File: src/rtl/rcc_pkg.sv
// rtl/rcc_pkg.sv - shared types, default sizes and helpers for ripple_count_capture
package rcc_pkg;

  // Default widths and settle depth
  localparam int RCC_IN_W   = 4;
  localparam int RCC_EXT_W  = 16;
  localparam int RCC_SETTLE = 2;

  // Snapshot handshake states
  typedef enum logic [1:0] {
    IDLE = 2'd0,
    WAIT = 2'd1,
    HOLD = 2'd2
  } rcc_state_e;

  // Bits needed for a counter that saturates at settle (settle itself must be representable)
  function automatic int stab_w(input int settle);
    int w;
    w = (settle < 1) ? 1 : $clog2(settle + 1);
    return (w < 1) ? 1 : w;
  endfunction

endpackage

File: src/rtl/ripple_count_capture_if.sv
// rtl/ripple_count_capture_if.sv - snapshot request/valid/ready bus with overflow flag
interface ripple_count_capture_if #(
  parameter int EXT_W = 16
);

  logic             sample_req;
  logic             snap_valid;
  logic             snap_ready;
  logic [EXT_W-1:0] snap_count;
  logic             overflow;

  // Consumer side: requests snapshots and accepts them
  modport master (
    output sample_req,
    output snap_ready,
    input  snap_valid,
    input  snap_count,
    input  overflow
  );

  // Capture block side
  modport slave (
    input  sample_req,
    input  snap_ready,
    output snap_valid,
    output snap_count,
    output overflow
  );

endinterface

File: src/rtl/rcc_settle_filter.sv
// rtl/rcc_settle_filter.sv - two-flop synchronizer plus settle filter for ripple counter outputs
module rcc_settle_filter
  import rcc_pkg::*;
#(
  parameter int IN_W   = RCC_IN_W,
  parameter int SETTLE = RCC_SETTLE
) (
  input  logic            clk,
  input  logic            rst,
  input  logic [IN_W-1:0] q_in,
  output logic            stable,
  output logic            accept,
  output logic [IN_W-1:0] s2,
  output logic [IN_W-1:0] stable_val
);

  localparam int            CW     = stab_w(SETTLE);
  localparam logic [CW-1:0] SAT    = CW'(SETTLE);
  localparam logic [CW-1:0] SAT_M1 = CW'(SETTLE - 1);

  logic [IN_W-1:0] s1;
  logic [CW-1:0]   stab_cnt;
  logic            change;

  // s1 is the value s2 takes at this edge, so this flags an s2 change at the
  // very edge it happens; the counter then restarts from zero on that edge.
  assign change = (s1 != s2);

  // Acceptance is the edge on which the settle count reaches its limit
  assign accept = !change && (stab_cnt == SAT_M1);

  // Synchronizer chain, settle counter and accepted-value register
  always_ff @(posedge clk or negedge rst) begin
    if (!rst) begin
      s1         <= '0;
      s2         <= '0;
      stab_cnt   <= '0;
      stable_val <= '0;
      stable     <= 1'b0;
    end else begin
      s1 <= q_in;
      s2 <= s1;
      if (change) begin
        stab_cnt <= '0;
      end else if (stab_cnt != SAT) begin
        stab_cnt <= stab_cnt + 1'b1;
      end
      if (accept) begin
        stable_val <= s2;
      end
      if (change) begin
        stable <= 1'b0;
      end else if (accept) begin
        stable <= 1'b1;
      end
    end
  end

endmodule

File: src/rtl/ripple_count_capture.sv
// rtl/ripple_count_capture.sv - ripple counter capture, wide extension and snapshot handshake (option: RCC_OVERFLOW_EN)
module ripple_count_capture
  import rcc_pkg::*;
#(
  parameter int IN_W   = RCC_IN_W,
  parameter int EXT_W  = RCC_EXT_W,
  parameter int SETTLE = RCC_SETTLE
) (
  input  logic                   clk,
  input  logic                   rst,
  input  logic [IN_W-1:0]        q_in,
  ripple_count_capture_if.slave  bus
);

  logic             stable;
  logic             accept;
  logic [IN_W-1:0]  s2;
  logic [IN_W-1:0]  stable_val;
  logic [IN_W-1:0]  delta;
  logic [EXT_W-1:0] total;
  logic [EXT_W-1:0] total_next;
  logic [EXT_W-1:0] snap_count_q;
  logic             load_snap;
  rcc_state_e       state;
  rcc_state_e       state_next;

  rcc_settle_filter #(
    .IN_W   (IN_W),
    .SETTLE (SETTLE)
  ) u_filter (
    .clk        (clk),
    .rst        (rst),
    .q_in       (q_in),
    .stable     (stable),
    .accept     (accept),
    .s2         (s2),
    .stable_val (stable_val)
  );

  // Counts advanced since the last accepted value; modular subtraction absorbs the 15 -> 0 wrap
  assign delta = s2 - stable_val;

`ifdef RCC_OVERFLOW_EN
  logic [EXT_W:0] sum_wide;
  logic           overflow_q;

  assign sum_wide   = {1'b0, total} + {{(EXT_W + 1 - IN_W){1'b0}}, delta};
  assign total_next = accept ? sum_wide[EXT_W-1:0] : total;

  // Sticky flag: set when an accepted addition carries out of the total
  always_ff @(posedge clk or negedge rst) begin
    if (!rst) begin
      overflow_q <= 1'b0;
    end else if (accept && sum_wide[EXT_W]) begin
      overflow_q <= 1'b1;
    end
  end

  assign bus.overflow = overflow_q;
`else
  assign total_next   = accept ? (total + {{(EXT_W - IN_W){1'b0}}, delta}) : total;
  assign bus.overflow = 1'b0;
`endif

  // Extended event total, accumulating regardless of snapshot state
  always_ff @(posedge clk or negedge rst) begin
    if (!rst) begin
      total <= '0;
    end else begin
      total <= total_next;
    end
  end

  // Snapshot state register
  always_ff @(posedge clk or negedge rst) begin
    if (!rst) begin
      state <= IDLE;
    end else begin
      state <= state_next;
    end
  end

  // Snapshot next-state; a capture in WAIT uses the total as updated by this same edge
  always_comb begin
    state_next = state;
    load_snap  = 1'b0;
    case (state)
      IDLE: begin
        if (bus.sample_req) begin
          state_next = WAIT;
        end
      end
      WAIT: begin
        if (stable || accept) begin
          load_snap  = 1'b1;
          state_next = HOLD;
        end
      end
      HOLD: begin
        if (bus.snap_ready) begin
          state_next = bus.sample_req ? WAIT : IDLE;
        end
      end
      default: begin
        state_next = IDLE;
      end
    endcase
  end

  // Snapshot register, frozen outside of the capture edge
  always_ff @(posedge clk or negedge rst) begin
    if (!rst) begin
      snap_count_q <= '0;
    end else if (load_snap) begin
      snap_count_q <= total_next;
    end
  end

  assign bus.snap_count = snap_count_q;
  assign bus.snap_valid = (state == HOLD);

endmodule

File: src/flat_wrapper.sv
// flat-port wrapper written by rule: the top's interface ports become plain ports
module ripple_count_capture_flat import rcc_pkg::*;
#(
  parameter int IN_W   = RCC_IN_W,
  parameter int EXT_W  = RCC_EXT_W,
  parameter int SETTLE = RCC_SETTLE
)
  (clk, rst, q_in, bus_sample_req, bus_snap_ready, bus_snap_valid, bus_snap_count, bus_overflow);
  ripple_count_capture_if #(.EXT_W(EXT_W)) bus_i ();
  input  logic clk;
  input  logic rst;
  input  logic [IN_W-1:0] q_in;
  input wire logic [$bits(bus_i.sample_req)-1:0] bus_sample_req;
  input wire logic [$bits(bus_i.snap_ready)-1:0] bus_snap_ready;
  output wire logic [$bits(bus_i.snap_valid)-1:0] bus_snap_valid;
  output wire logic [$bits(bus_i.snap_count)-1:0] bus_snap_count;
  output wire logic [$bits(bus_i.overflow)-1:0] bus_overflow;
  assign bus_i.sample_req = bus_sample_req;
  assign bus_i.snap_ready = bus_snap_ready;
  assign bus_snap_valid = bus_i.snap_valid;
  assign bus_snap_count = bus_i.snap_count;
  assign bus_overflow = bus_i.overflow;
  ripple_count_capture #(.IN_W(IN_W), .EXT_W(EXT_W), .SETTLE(SETTLE)) u_core (.clk(clk), .rst(rst), .q_in(q_in), .bus(bus_i));
endmodule
File: config.mk
export PLATFORM = asap7
export DESIGN_NAME = ripple_count_capture_flat
export DESIGN_NICKNAME = d
export VERILOG_FILES = /design/src/rtl/rcc_pkg.sv /design/src/rtl/ripple_count_capture_if.sv /design/src/rtl/rcc_settle_filter.sv /design/src/rtl/ripple_count_capture.sv /design/src/flat_wrapper.sv
export SDC_FILE = /design/constraint.sdc
export NUM_CORES = 1
export LEC_CHECK = 0
export ABC_AREA = 1
export ABC_CLOCK_PERIOD_IN_PS = 914
export BUFFER_PORTS_ARGS = -buffer_cell BUFx2_ASAP7_75t_R
export CAP_MARGIN = 20
export CORE_MARGIN = 1.5
export CORE_UTILIZATION = 45
export CORNER = TC
export DETAILED_ROUTE_END_ITERATION = 12
export MAX_ROUTING_LAYER = M5
export PLACE_DENSITY = 0.75
export SLEW_MARGIN = 20
export SYNTH_ARGS = -nofsm -noshare
export SYNTH_HDL_FRONTEND = slang
export SYNTH_HIERARCHICAL = 1
export SYNTH_MINIMUM_KEEP_SIZE = 0
export SYNTH_SLANG_ARGS = --single-unit
export TNS_END_PERCENT = 10
File: constraint.sdc
# times in ps, capacitances in fF
create_clock -name clk -period 914 [get_ports clk]
set_input_delay 91.4 -clock clk [delete_from_list [all_inputs] [get_ports clk]]
set_output_delay 91.4 -clock clk [all_outputs]
set_load 2 [all_outputs]
Word level (Yosys, flattened, before mapping)
Cells that the tools add are included.
Widths: inputs -> output; s select.
Storage, ports and cells
  bits in registers: 49
  input port bits: 8
  output and inout bits: 18
  word-level logic and storage cells: 38
Cells by class
  add/subtract/negate cells: 3
  eq/ne operators: 8
  muxes and demuxes: 12
  reductions and logical operators: 7
Operators by type and width (number)
  $add 16x4->16: 1
  $mux 16: 1
  $mux 2: 5
  $ne 2x2->1 const B: 3
  $pmux 2 s3: 1
  $mux 1: 5
  $eq 2x1->1 const B: 2
  $ne 4x4->1: 1
  $reduce_bool 2->1: 2
  $sub 4x4->4: 1
  $reduce_and 3->1: 1
  $add 2x1->2 const B: 1
  $eq 2x2->1 const B: 1
  $logic_not 2->1: 1
  $ne 2x1->1 const B: 1
  $logic_and 1x1->1: 1
  $logic_not 1->1: 1
  $logic_or 1x1->1: 1

Logic depth before layout (Yosys ltp)
Gate-level depths: netlist (run 1).
  depth in word-level cells: 6
  depth in mapped cells: 15
  depth with buffers taken out: 15

By module
The synthesis (run 1) kept the hierarchy.
Modules (own cells, without submodules)
  ripple_count_capture: times used 1, cells an instance 185, area an instance 27.060 µm², seq. area each 12.889 µm²
  rcc_settle_filter: times used 1, cells an instance 63, area an instance 11.037 µm², seq. area each 5.686 µm²

Worst setup path before layout (run 1)
No wires, ideal clock.
  kind: register to register
  start: register u_core.u_filter.s2[0]
  end: register u_core.snap_count_q[15] (netlist: u_core/bus.snap_count[15])
  library setup time: 24.3 ps
  arrival: 465.2 ps
  data required time: 889.7 ps
  slack: 424.5 ps
  cell stages (with the launch flop): 15
  buffers on the path: 0
  period minus slack after synthesis: 489.5 ps
  path through: DFFASRHQNx1 -> INVx1 -> INVx1 -> NAND2x1 -> FAx1 -> FAx1 -> FAx1 -> INVx1 -> FAx1 -> NOR2x2 -> NAND2x1 -> NOR2x1 -> NAND2x1 -> XNOR2x2 -> AOI21x1
Between the ends
  longest elaborated chain between the ends: 6
  elaborated cells on any way between the ends: 9
  those cells by class: 2 x add/sub; 1 x eq/ne; 3 x mux; 3 x reduce/logical
RTL lines
  start, declared: RTL line rcc_settle_filter.sv:13  | output logic [IN_W-1:0] s2,
  start signal, assigned: RTL line rcc_settle_filter.sv:36  | s2 <= '0;
  start signal, assigned: RTL line rcc_settle_filter.sv:42  | s2 <= s1;
  parallel branches: the longest is 6 deep, another holds $add 16x4->16
  end signal, assigned: RTL line ripple_count_capture.sv:115  | snap_count_q <= total_next;
  end, declared: RTL line ripple_count_capture.sv:22  | logic [EXT_W-1:0] snap_count_q;
Several ways; the timed one is not identified.
A chain may end at the register's enable or synchronous reset.

Worst setup path in the final report (run 1)
Ends and elaborated chain as after synthesis.

==> results of run 1 <==
==> power groups by stage <==
stage | Clock [W] | Sequential [W] | Combinational (W)
global route | 0.0000377 | 0.0000559 | 0.0000417
global placement | 0 | 0.0000571 | 0.0000392
finish | 0.0000353 | 0.0000555 | 0.0000391
CTS | 0.0000361 | 0.0000555 | 0.0000397
floorplan | 0 | 0.0000568 | 0.0000314
detailed placement | 0 | 0.0000571 | 0.0000395
==> through the flow <==
stage | cell area, um2 | hold slack [ps]
2_1_floorplan | 40.15 | 61.90
3_3_place_gp | 43.17 | 62.74
3_5_place_dp | 43.17 | 64.07
4_1_cts | 44.02 | 24.27
5_1_grt | 44.02 | 20.66
6_report | 44.02 | 26.73
==> kinds of logic (layout without fill, tap and decap cells) <==
family	after synthesis	after routing	synth area share, %
compound gates	33	33	8.917
flops	49	49	48.76
fa+ha+maj	4	4	2.143
other cells	3	50	0.3444
xor+xnor	25	25	10.79
simple gates	72	72	20.13
buf+inv	62	88	8.917
==> cell usage in the layout, fill, tap and decap left out, types with 4 or more instances in the layout <==
master and instances:
INVx3 6, XOR2x2 14, FAx1 4, TIEHIx1 49, INVx1 48, AND2x2 4, NAND2x1 14, NAND2x2 7
XNOR2x2 4, DFFASRHQNx1 49, AOI21x1 6, OAI21x1 5, AO21x1 15, NAND3x1 5, BUFx2 30, NOR2x2 7
NOR2x1 31, XNOR2x1 7
==> worst reg2reg max path: stages (launching register included) <==
cell and delay (ps):
DFFASRHQNx1 80, INVx1 29, INVx1 14, NAND2x1 18, FAx1 65, FAx1 39
FAx1 30, INVx1 19, FAx1 41, NOR2x2 28, NAND2x1 28, NOR2x1 35
NAND2x1 23, XNOR2x2 40, AOI21x1 12
==> flip-flops by register name, summed over array words and instances (netlist names) <==
name and cells:
u_core/total 16, u_core/u_filter/stable 1, u_core/state 2, u_core/u_filter/s2 4, u_core/u_filter/s1 4, u_core/u_filter/stab_cnt 2
u_core/u_filter/stable_val 4, u_core/bus.snap_count 16
==> per-layer routing <==
metal	wire (um)	share of wire, %	vias up
M7	0	0	-
M6	0	0	0
M5	18	3.7	0
M4	36	7.3	14
M3	230	47	86
M2	205	42	1126
M1	-	-	796
==> final timing paths <==
path	startpoint	end	slack, ps	cells after the start
worst min-delay path	q_in[1]	u_core/u_filter/s1[1]	27	1
worst min register to register	u_core/u_filter/s1[2]	u_core/u_filter/s2[2]	61	1
max in group asynchronous	rst	u_core/bus.snap_count[2]	801	1
worst max register to register	u_core/u_filter/s2[0]	u_core/bus.snap_count[15]	394	14
worst max-delay path	u_core/u_filter/s2[0]	u_core/bus.snap_count[15]	394	14
min in group asynchronous	rst	u_core/u_filter/s1[1]	70	1
==> layout make-up <==
class | count | area (um2)
Fill cell | 427 | 37.78
Tie cell | 50 | 2.187
Clock buffer | 8 | 0.8456
Tap cell | 66 | 1.925
Multi-Input combinational cell | 134 | 15.99
Timing Repair Buffer | 24 | 1.750
Inverter | 56 | 2.741
Sequential cell | 49 | 18.57
==> results.py, run 1 <==
metrics = {
    "pwr": {
        "p_int_w": 0.00008414,
        "p_sw_share_pct": 35.19,
        "power-per-cell-area_nw_per_um2": 2951,
        "power.switching_w": 0.00004571,
        "power_w": 0.0001299,
        "ir_drop_mv": 0.9390,
        "seq_power_share_pct": 42.7,
        "p_clk_share_pct": 27.2,
        "power_frac_comb_pct": 30.1,
        "p_leak_nw": 28.67,
    },
    "timing": {
        "tns_ps": 0,
        "hold_viol": 0,
        "finalMaxSlewViolations": 0,
        "finClkSkew_ps": 6.470,
        "setup_viol": 0,
        "fin_ws_ps": 393.8,
        "period_needed_ps": 520.2,
        "slew_headroom_pct": 35.44,
        "finalCritPeriodShare_pct": 56.92,
        "max_freq_ghz": 1.922,
        "worst_pin_slew_ps": 206.6,
        "rsz0062_at_grt": "no",
    },
    "yosys": {
        "synth_top_cells_by_count": "DFFASRHQNx1 (49), INVx1 (48), NOR2x1 (31)",
        "netlist.top_cell.by_area": "DFFASRHQNx1",
        "yosysTopAreaCellShare_pct": 48.76,
        "synth_area_leaders": "DFFASRHQNx1 (49%), NOR2x1 (7.1%), XOR2x2 (5.9%), INVx1 (5.5%), AO21x1 (3.4%)",
        "synthFlopType": "DFFASRHQNx1",
        "synth.distinct_cells": 32,
        "seq_area_frac_synth_pct": 48.76,
        "yosysMostFrequentCell": "DFFASRHQNx1",
        "ys_ff_latch": 49,
        "syn_inst": 248,
        "netlist_area_um2": 38.10,
        "synth.avg_cell_area_um2": 0.1536,
        "synth_warnings": 34,
        "async_flop_share_pct": 100.0,
    },
    "floorplanning": {
        "die_w_um": 12.20,
        "row_count": 33,
        "die_y_um": 12.20,
        "initial_core_util_pct": 46.58,
        "core_um2": 81.79,
        "dieArea_um2": 148.9,
        "pin_count": 26,
    },
    "setup_path": {
        "cpMaxStageDelayCell": "DFFASRHQNx1",
        "critPathMaxFanout": 3,
        "cpPeakStageDelay_ps": 80,
        "cp-start-kind": "flop",
        "endpoint_kind": "flop",
        "worstSetupPathType": "flop to flop",
        "required_ps": 951,
        "crit_path_frequent_cell": "FAx1",
        "cp_top_family": "adder cells",
        "arrival_ps": 557,
        "worst-path-buf-inv": 3,
        "path_cells": "INVx1, INVx1, NAND2x1, FAx1, FAx1, FAx1, INVx1, FAx1, NOR2x2, NAND2x1, NOR2x1, NAND2x1, XNOR2x2, AOI21x1",
    },
    "final_layout": {
        "fin_cells": 387,
        "nNetsFinal": 332,
        "final_util_pct": 53.81,
        "drive_gt1_share_pct": 26.17,
        "diodes": 0,
        "area_growth_pct": 15.54,
    },
    "drt": {
        "wl_um": 491,
        "vias_per_cell": 5.225,
        "ant_nets": 0,
        "drt-pass1-iter-count": 3,
        "drtIter0Drc": 57,
        "wl_per_cell_um": 1.269,
        "drcViolationCount": 0,
        "vias": 2022,
    },
    "run": {
        "cap_violations": 0,
    },
    "global_route": {
        "grt_pass1_vias": 1984,
        "grt_start_max_net_pins": 50,
        "grt_first_pass_wirelength_um": 871,
        "global_route.usage.m4_pct": 1.383,
        "track_usage_pct": 5.681,
        "m3_usage_pct": 8.754,
        "gr-usage-m2_pct": 9.612,
        "grt-ovfl-total": 0,
        "top_usage_layer": "M2",
    },
    "place": {
        "hpwl_um": 366.5,
        "dp.cells": 379,
        "port_buffers": 24,
        "dpl_worst_slack_ps": 398.8,
        "gp_congestion": 0.5231,
    },
    "clock_network": {
        "cts.repair.resized": 0,
        "cts_buffers": 5,
        "clk_pin_slew_ps": 43,
        "clock_latency_ps": 56,
        "root_buffer": "BUFx2",
        "clockBufferDepth": 2,
        "htree_levels": 2,
        "cts_tree": "done",
        "postCtsSetupBuffers": 0,
        "cts-hold-fix-buffers": 0,
        "cts.sink_count": 49,
    },
    "outcome": {
        "status": "finished clean",
    },
    "hold_path": {
        "hold_class": "input port to flop",
    },
}
Note: power is estimated with default switching activity, not from simulation.
==> run 2: changes to the inputs <==
--- a/config.mk
+++ b/config.mk
@@ -5,8 +5,8 @@
 export SDC_FILE = /design/constraint.sdc
 export NUM_CORES = 1
 export LEC_CHECK = 0
-export ABC_AREA = 1
-export ABC_CLOCK_PERIOD_IN_PS = 914
+export ABC_AREA = 0
+export ABC_CLOCK_PERIOD_IN_PS = 500
 export BUFFER_PORTS_ARGS = -buffer_cell BUFx2_ASAP7_75t_R
 export CAP_MARGIN = 20
 export CORE_MARGIN = 1.5
==> constraint.sdc (replaced) <==
# times in ps, capacitances in fF
create_clock -name clk -period 500 [get_ports clk]
set_input_delay 50 -clock clk [delete_from_list [all_inputs] [get_ports clk]]
set_output_delay 50 -clock clk [all_outputs]
set_load 2 [all_outputs]
==> run 2 against run 1 <==
Compared with the run above: combinational power is 81% higher; worst hold slack worse by 18 ps; critical path depth down 3; register-to-register slack worse by 370 ps; non-clock buffer count is 10 higher; sequential power rose by 74%; total power rose by 74%; area after synthesis fell by 5.8%; design area fell by 3.4%.
==> results.py, run 2 <==
metrics = {
    "floorplanning": {
        "initial_core_util_pct": 46.63,
        "core_um2": 76.98,
        "row_count": 32,
        "pin_count": 26,
        "dieArea_um2": 142.3,
        "die_y_um": 11.93,
        "die_w_um": 11.93,
    },
    "place": {
        "hpwl_um": 397.9,
        "dp.cells": 361,
        "port_buffers": 24,
        "gp_congestion": 0.5724,
    },
    "setup_path": {
        "rr_worst_depth": 11,
        "path_cells": "INVx1, INVx1, NAND2x1, FAx1, FAx1, FAx1, INVx1, FAx1, OR5x1, OR3x1, XNOR2x2",
        "rr_endpoint": "u_core/total[11]",
        "worstSetupPathType": "flop to flop",
        "critPathMaxFanout": 5,
        "r2r_setup_slack_ps": 26,
        "crit_path_frequent_cell": "FAx1",
        "endpoint_kind": "flop",
        "required_ps": 544,
        "cp-start-kind": "flop",
        "cpPeakStageDelay_ps": 76,
        "arrival_ps": 518,
        "cpMaxStageDelayCell": "DFFASRHQNx1",
        "reg2reg_from": "u_core/u_filter/s2[0]",
    },
    "drt": {
        "drtIter0Drc": 51,
        "drt-pass1-iter-count": 2,
        "wl_m2_um": 223,
        "vias_per_cell": 5.700,
        "drcViolationCount": 0,
        "wl_per_cell_um": 1.440,
        "vias": 2149,
        "dr_wl_m3_um": 250,
        "m4_length_um": 53,
        "wl_um": 543,
        "ant_nets": 0,
    },
    "yosys": {
        "synth_warnings": 34,
        "synth_compound_area_share_pct": 12.96,
        "async_flop_share_pct": 100.0,
        "yosysMostFrequentCell": "DFFASRHQNx1",
        "syn_inst": 231,
        "yosysTopAreaCellShare_pct": 51.75,
        "synthFlopType": "DFFASRHQNx1",
        "synth.distinct_cells": 30,
        "synthXorXnorAreaFrac_pct": 8.205,
        "synth.avg_cell_area_um2": 0.1554,
        "seq_area_frac_synth_pct": 51.75,
        "netlist_area_um2": 35.90,
        "synth_top_cells_by_count": "DFFASRHQNx1 (49), INVx1 (47), AND2x2 (20)",
        "synth_area_leaders": "DFFASRHQNx1 (52%), INVx1 (5.7%), XNOR2x2 (4.9%), AND2x2 (4.9%), AO21x1 (4.4%)",
        "ys_ff_latch": 49,
        "synth-simple-area-share_pct": 16.98,
        "netlist.top_cell.by_area": "DFFASRHQNx1",
        "synth_adder_area_share_pct": 2.275,
        "synth_comb_area_leader": "simple AND/OR/NAND/NOR gates",
    },
    "final_layout": {
        "nNetsFinal": 324,
        "area_growth_pct": 18.48,
        "final_cell_mix": "DFFASRHQNx1 (49), TIEHIx1 (49), INVx1 (47), BUFx2 (37), AND2x2 (20)",
        "drive_gt1_share_pct": 32.27,
        "fin_cells": 377,
        "diodes": 0,
        "final_util_pct": 55.25,
    },
    "timing": {
        "hold_viol": 0,
        "finalMaxSlewViolations": 0,
        "max_freq_ghz": 2.108,
        "slew_headroom_pct": 33.43,
        "setup_viol": 0,
        "finClkSkew_ps": 7.979,
        "period_needed_ps": 474.4,
        "tns_ps": 0,
        "worst_pin_slew_ps": 213.0,
        "rsz0062_at_grt": "no",
        "finalCritPeriodShare_pct": 94.89,
    },
    "hold_path": {
        "hold_depth": 3,
        "min_from": "bus_snap_ready",
        "hold_class": "input port to flop",
        "min_to": "u_core/state[1]",
    },
    "global_route": {
        "grt_pass1_vias": 2056,
        "grt-ovfl-total": 0,
        "track_usage_pct": 6.510,
        "grt_first_pass_wirelength_um": 921,
        "grt_start_max_net_pins": 50,
    },
    "clock_network": {
        "cts.sink_count": 49,
        "clockBufferDepth": 2,
        "cts_tree": "done",
        "cts_buffers": 5,
        "clk_pin_slew_ps": 49,
        "postCtsSetupBuffers": 0,
        "htree_levels": 2,
        "cts.repair.resized": 0,
        "root_buffer": "BUFx2",
        "clock_latency_ps": 59,
    },
    "pwr": {
        "power-per-cell-area_nw_per_um2": 5314,
        "power_w": 0.0002260,
        "ir_drop_mv": 1.871,
        "p_leak_nw": 28.62,
    },
    "outcome": {
        "status": "finished clean",
    },
    "run": {
        "cap_violations": 0,
    },
}
## run 2: cell families (layout without fill, tap and decap cells)
| family | count (synthesis) | count (layout) |
|---|---|---|
| fa+ha+maj | 4 | 4 |
| xor+xnor | 18 | 18 |
| compound gates | 39 | 39 |
| buf+inv | 55 | 90 |
| other cells | 3 | 50 |
| simple gates | 63 | 63 |
| flops | 49 | 49 |
## run 2: worst max path at each step
stage	cells past startpoint	slack (ps)	endpoint	startpoint
2_1_floorplan	11	32	u_core/total[11]	u_core/u_filter/s2[0]
3_3_place_gp	11	28	u_core/total[11]	u_core/u_filter/s2[0]
3_5_place_dp	11	18	u_core/total[11]	u_core/u_filter/s2[0]
4_1_cts	11	10	u_core/total[11]	u_core/u_filter/s2[0]
5_1_grt	11	8	u_core/total[11]	u_core/u_filter/s2[0]
6_report	11	26	u_core/total[11]	u_core/u_filter/s2[0]
## run 2: cell type report
class / instances / area (um2)
clock buffers: 6 / 0.5395
clock inverters: 2 / 0.2187
fillers: 422 / 34.45
inverters: 48 / 2.129
multi-input cells: 124 / 14.51
flip-flops and latches: 49 / 18.57
well taps: 64 / 1.866
tie cells: 50 / 2.187
repair buffers: 34 / 2.508
## run 2: report_power, final
group	internal [W]	leakage [nW]	switching, W
clock network	0.0000198	0.861	0.0000392
registers	0.0000897	7.42	0.00000665
logic	0.0000349	20.3	0.0000357
## run 2: timing repair
action	in CTS	in global routing
setup endpoints to repair	0	1
hold buffers	8	0
endpoints found under the hold margin	4	0
## run 2: layer usage
layer  track usage (%)  share of wire [%]
M4               1.774                9.8
M6                   -                  0
M2               12.19                 41
M3               9.139                 46
M5               1.533                2.8
M7                   -                  0
## run 2: critical path, delay by kind of cell, from the launching register on
| kind | cells | cell delay (ps) |
|---|---|---|
| adder cells (fa/ha/maj) | 4 | 155 |
| AND/OR/NAND/NOR | 3 | 131 |
| flip-flops | 1 | 76 |
| buffers and inverters | 3 | 64 |
| XOR/XNOR | 1 | 33 |
## run 2: stage by stage
stage / hold WS (ps) / setup slack [ps] / instance area, um2
finish: 8.522 / 25.57 / 42.53
global route: 3.959 / 7.986 / 42.53
CTS: 7.485 / 10.18 / 42.53
detailed placement: 55.50 / 17.77 / 41.19
global placement: 55.41 / 27.53 / 41.19
floorplan: 28.84 / 32.11 / 37.95
==> run 3: changes to the inputs <==
--- a/config.mk
+++ b/config.mk
@@ -5,13 +5,14 @@
 export SDC_FILE = /design/constraint.sdc
 export NUM_CORES = 1
 export LEC_CHECK = 0
-export ABC_AREA = 0
+export ABC_AREA = 1
 export ABC_CLOCK_PERIOD_IN_PS = 500
 export BUFFER_PORTS_ARGS = -buffer_cell BUFx2_ASAP7_75t_R
 export CAP_MARGIN = 20
 export CORE_MARGIN = 1.5
 export CORE_UTILIZATION = 45
 export CORNER = TC
+export CTS_CLUSTER_SIZE = 30
 export DETAILED_ROUTE_END_ITERATION = 12
 export MAX_ROUTING_LAYER = M5
 export PLACE_DENSITY = 0.75
==> run 3 against run 2 <==
Compared with the run above: clock power is 3.7% lower; flip-flop and latch count unchanged; final cell count grew 6.9%; critical endpoint is now u_core/bus.snap_count[15]; highest routed layer unchanged.
==> results.py, run 3 (synthesized netlist as in run 1, its figures left out) <==
metrics = {
    "outcome": {
        "status": "finished clean",
    },
    "global_route": {
        "m3_usage_pct": 8.367,
        "grt_start_max_net_pins": 50,
        "grt_first_pass_wirelength_um": 870,
        "global_route.usage.m4_pct": 1.277,
        "top_usage_layer": "M2",
        "track_usage_pct": 5.680,
        "grt_pass1_vias": 1957,
        "gr-usage-m2_pct": 10.22,
        "grt-ovfl-total": 0,
    },
    "clock_network": {
        "cts_tree": "done",
        "cts.sink_count": 49,
        "clk_pin_slew_ps": 46,
        "htree_levels": 2,
        "cts_buffers": 5,
        "clockBufferDepth": 2,
        "root_buffer": "BUFx2",
        "clock_latency_ps": 58,
    },
    "pwr": {
        "power_frac_comb_pct": 32.1,
        "power_w": 0.0002329,
        "seq_power_share_pct": 43.5,
        "p_leak_nw": 30.25,
        "power.switching_w": 0.00008684,
        "p_int_w": 0.0001460,
        "p_sw_share_pct": 37.29,
        "ir_drop_mv": 1.491,
        "power-per-cell-area_nw_per_um2": 5143,
        "p_clk_share_pct": 24.4,
    },
    "floorplanning": {
        "pin_count": 26,
        "row_count": 33,
        "core_um2": 81.79,
        "die_w_um": 12.20,
        "initial_core_util_pct": 46.58,
        "die_y_um": 12.20,
        "dieArea_um2": 148.9,
    },
    "final_layout": {
        "diodes": 0,
        "nFillCells": 430,
        "fin_cells": 403,
        "nNetsFinal": 348,
        "area_growth_pct": 18.87,
        "drive_gt1_share_pct": 30.56,
        "final_cell_mix": "DFFASRHQNx1 (49), TIEHIx1 (49), INVx1 (47), BUFx2 (37), NOR2x1 (30)",
    },
    "place": {
        "hpwl_um": 370.9,
        "dp.cells": 380,
        "port_buffers": 24,
        "gp_congestion": 0.5238,
    },
    "setup_path": {
        "arrival_ps": 522,
        "crit_path_frequent_cell": "FAx1",
        "r2r_setup_slack_ps": 15,
        "cpMaxStageDelayCell": "DFFASRHQNx1",
        "worstSetupPathType": "flop to flop",
        "worst-path-buf-inv": 3,
        "cp_top_family": "adder cells",
        "cpPeakStageDelay_ps": 73,
        "rr_endpoint": "u_core/bus.snap_count[15]",
        "required_ps": 537,
        "reg2reg_from": "u_core/u_filter/s2[0]",
        "cp-start-kind": "flop",
        "endpoint_kind": "flop",
        "critPathMaxFanout": 3,
        "path_cells": "INVx2, INVx1, NAND2x1, FAx1, FAx1, FAx1, INVx1, FAx1, NOR2x2, NAND2x2, NOR2x2, NAND2x1, XNOR2x2, AOI21x1",
        "rr_worst_depth": 14,
    },
    "drt": {
        "vias_per_cell": 5.159,
        "drtIter0Drc": 45,
        "ant_nets": 0,
        "drt-pass1-iter-count": 2,
        "drcViolationCount": 0,
        "vias": 2079,
        "wl_um": 508,
        "wl_per_cell_um": 1.261,
    },
    "hold_path": {
        "hold_class": "input port to flop",
        "hold_depth": 3,
        "min_from": "bus_snap_ready",
        "min_to": "u_core/state[1]",
    },
    "timing": {
        "slew_headroom_pct": 34.51,
        "finClkSkew_ps": 6.880,
        "period_needed_ps": 485.1,
        "finalCritPeriodShare_pct": 97.03,
        "worst_pin_slew_ps": 209.6,
        "setup_viol": 0,
        "max_freq_ghz": 2.061,
        "finalMaxSlewViolations": 0,
        "rsz0062_at_grt": "yes",
        "hold_viol": 0,
    },
    "run": {
        "cap_violations": 0,
    },
}
==> run 3: power by group through the flow <==
stage	clock [W]	combinational (W)	sequential, W
floorplan	0	0.0000574	0.000104
global placement	0	0.0000719	0.000104
detailed placement	0	0.0000727	0.000104
CTS	0.0000577	0.0000751	0.000102
global route	0.0000605	0.0000799	0.000102
finish	0.0000568	0.0000748	0.000101
==> run 3: what timing repair did <==
item	in CTS	in global routing
gates resized for setup	0	3
hold endpoints to repair	4	0
setup buffers	1	6
endpoints found under the setup margin	2	2
pin swaps	3	8
hold buffers	8	0
==> run 3: how the worst max path moves through the flow <==
| stage | from | end | slack [ps] | depth (start not counted) |
|---|---|---|---|---|
| after floorplan | u_core/u_filter/s2[0] | u_core/bus.snap_count[15] | 11 | 14 |
| after global placement | u_core/u_filter/s2[0] | u_core/bus.snap_count[15] | 6 | 14 |
| after CTS | u_core/u_filter/s2[0] | u_core/bus.snap_count[15] | 7 | 14 |
| final | u_core/u_filter/s2[0] | u_core/bus.snap_count[15] | 15 | 14 |
| after global routing | u_core/u_filter/s2[0] | u_core/bus.snap_count[15] | -3 | 14 |
| after detailed placement | u_core/u_filter/s2[0] | u_core/bus.snap_count[15] | 2 | 14 |
==> run 3: area by class of cell <==
cell class	count	area (um2)	area share, %
Sequential cell	49	18.57	41.02
Multi-Input combinational cell	134	16.11	35.58
Timing Repair Buffer	40	3.033	6.697
Inverter	56	2.756	6.085
Tie cell	50	2.187	4.829
Tap cell	66	1.925	4.250
Clock buffer	6	0.5395	1.191
Clock inverter	2	0.1604	0.3542
==> run 3: tightest hold or removal path, stage by stage <==
cell	delay (ps)
BUFx2	14
INVx1	6
AO21x1	20
==> run 3: layer usage <==
layer,wire (um),part of all wire [%]
M2,222,44
M3,234,46
M4,35,6.9
M5,17,3.3
M6,0,0
M7,0,0
==> run 3: through the flow <==
step / instance area [um2] / utilization, % / TNS [ps] / hold WS (ps) / worst slack, ps
after CTS: 44.63 / 54.56 / 0 / 11.04 / 7.064
final: 45.29 / 55.37 / 0 / 13.13 / 14.87
after floorplan: 40.15 / - / 0 / 28.84 / 10.52
after global routing: 45.29 / 55.37 / -4.450 / 10.30 / -2.877
after global placement: 43.26 / 52.89 / 0 / 55.41 / 5.915
after detailed placement: 43.26 / 52.89 / 0 / 55.49 / 2.015
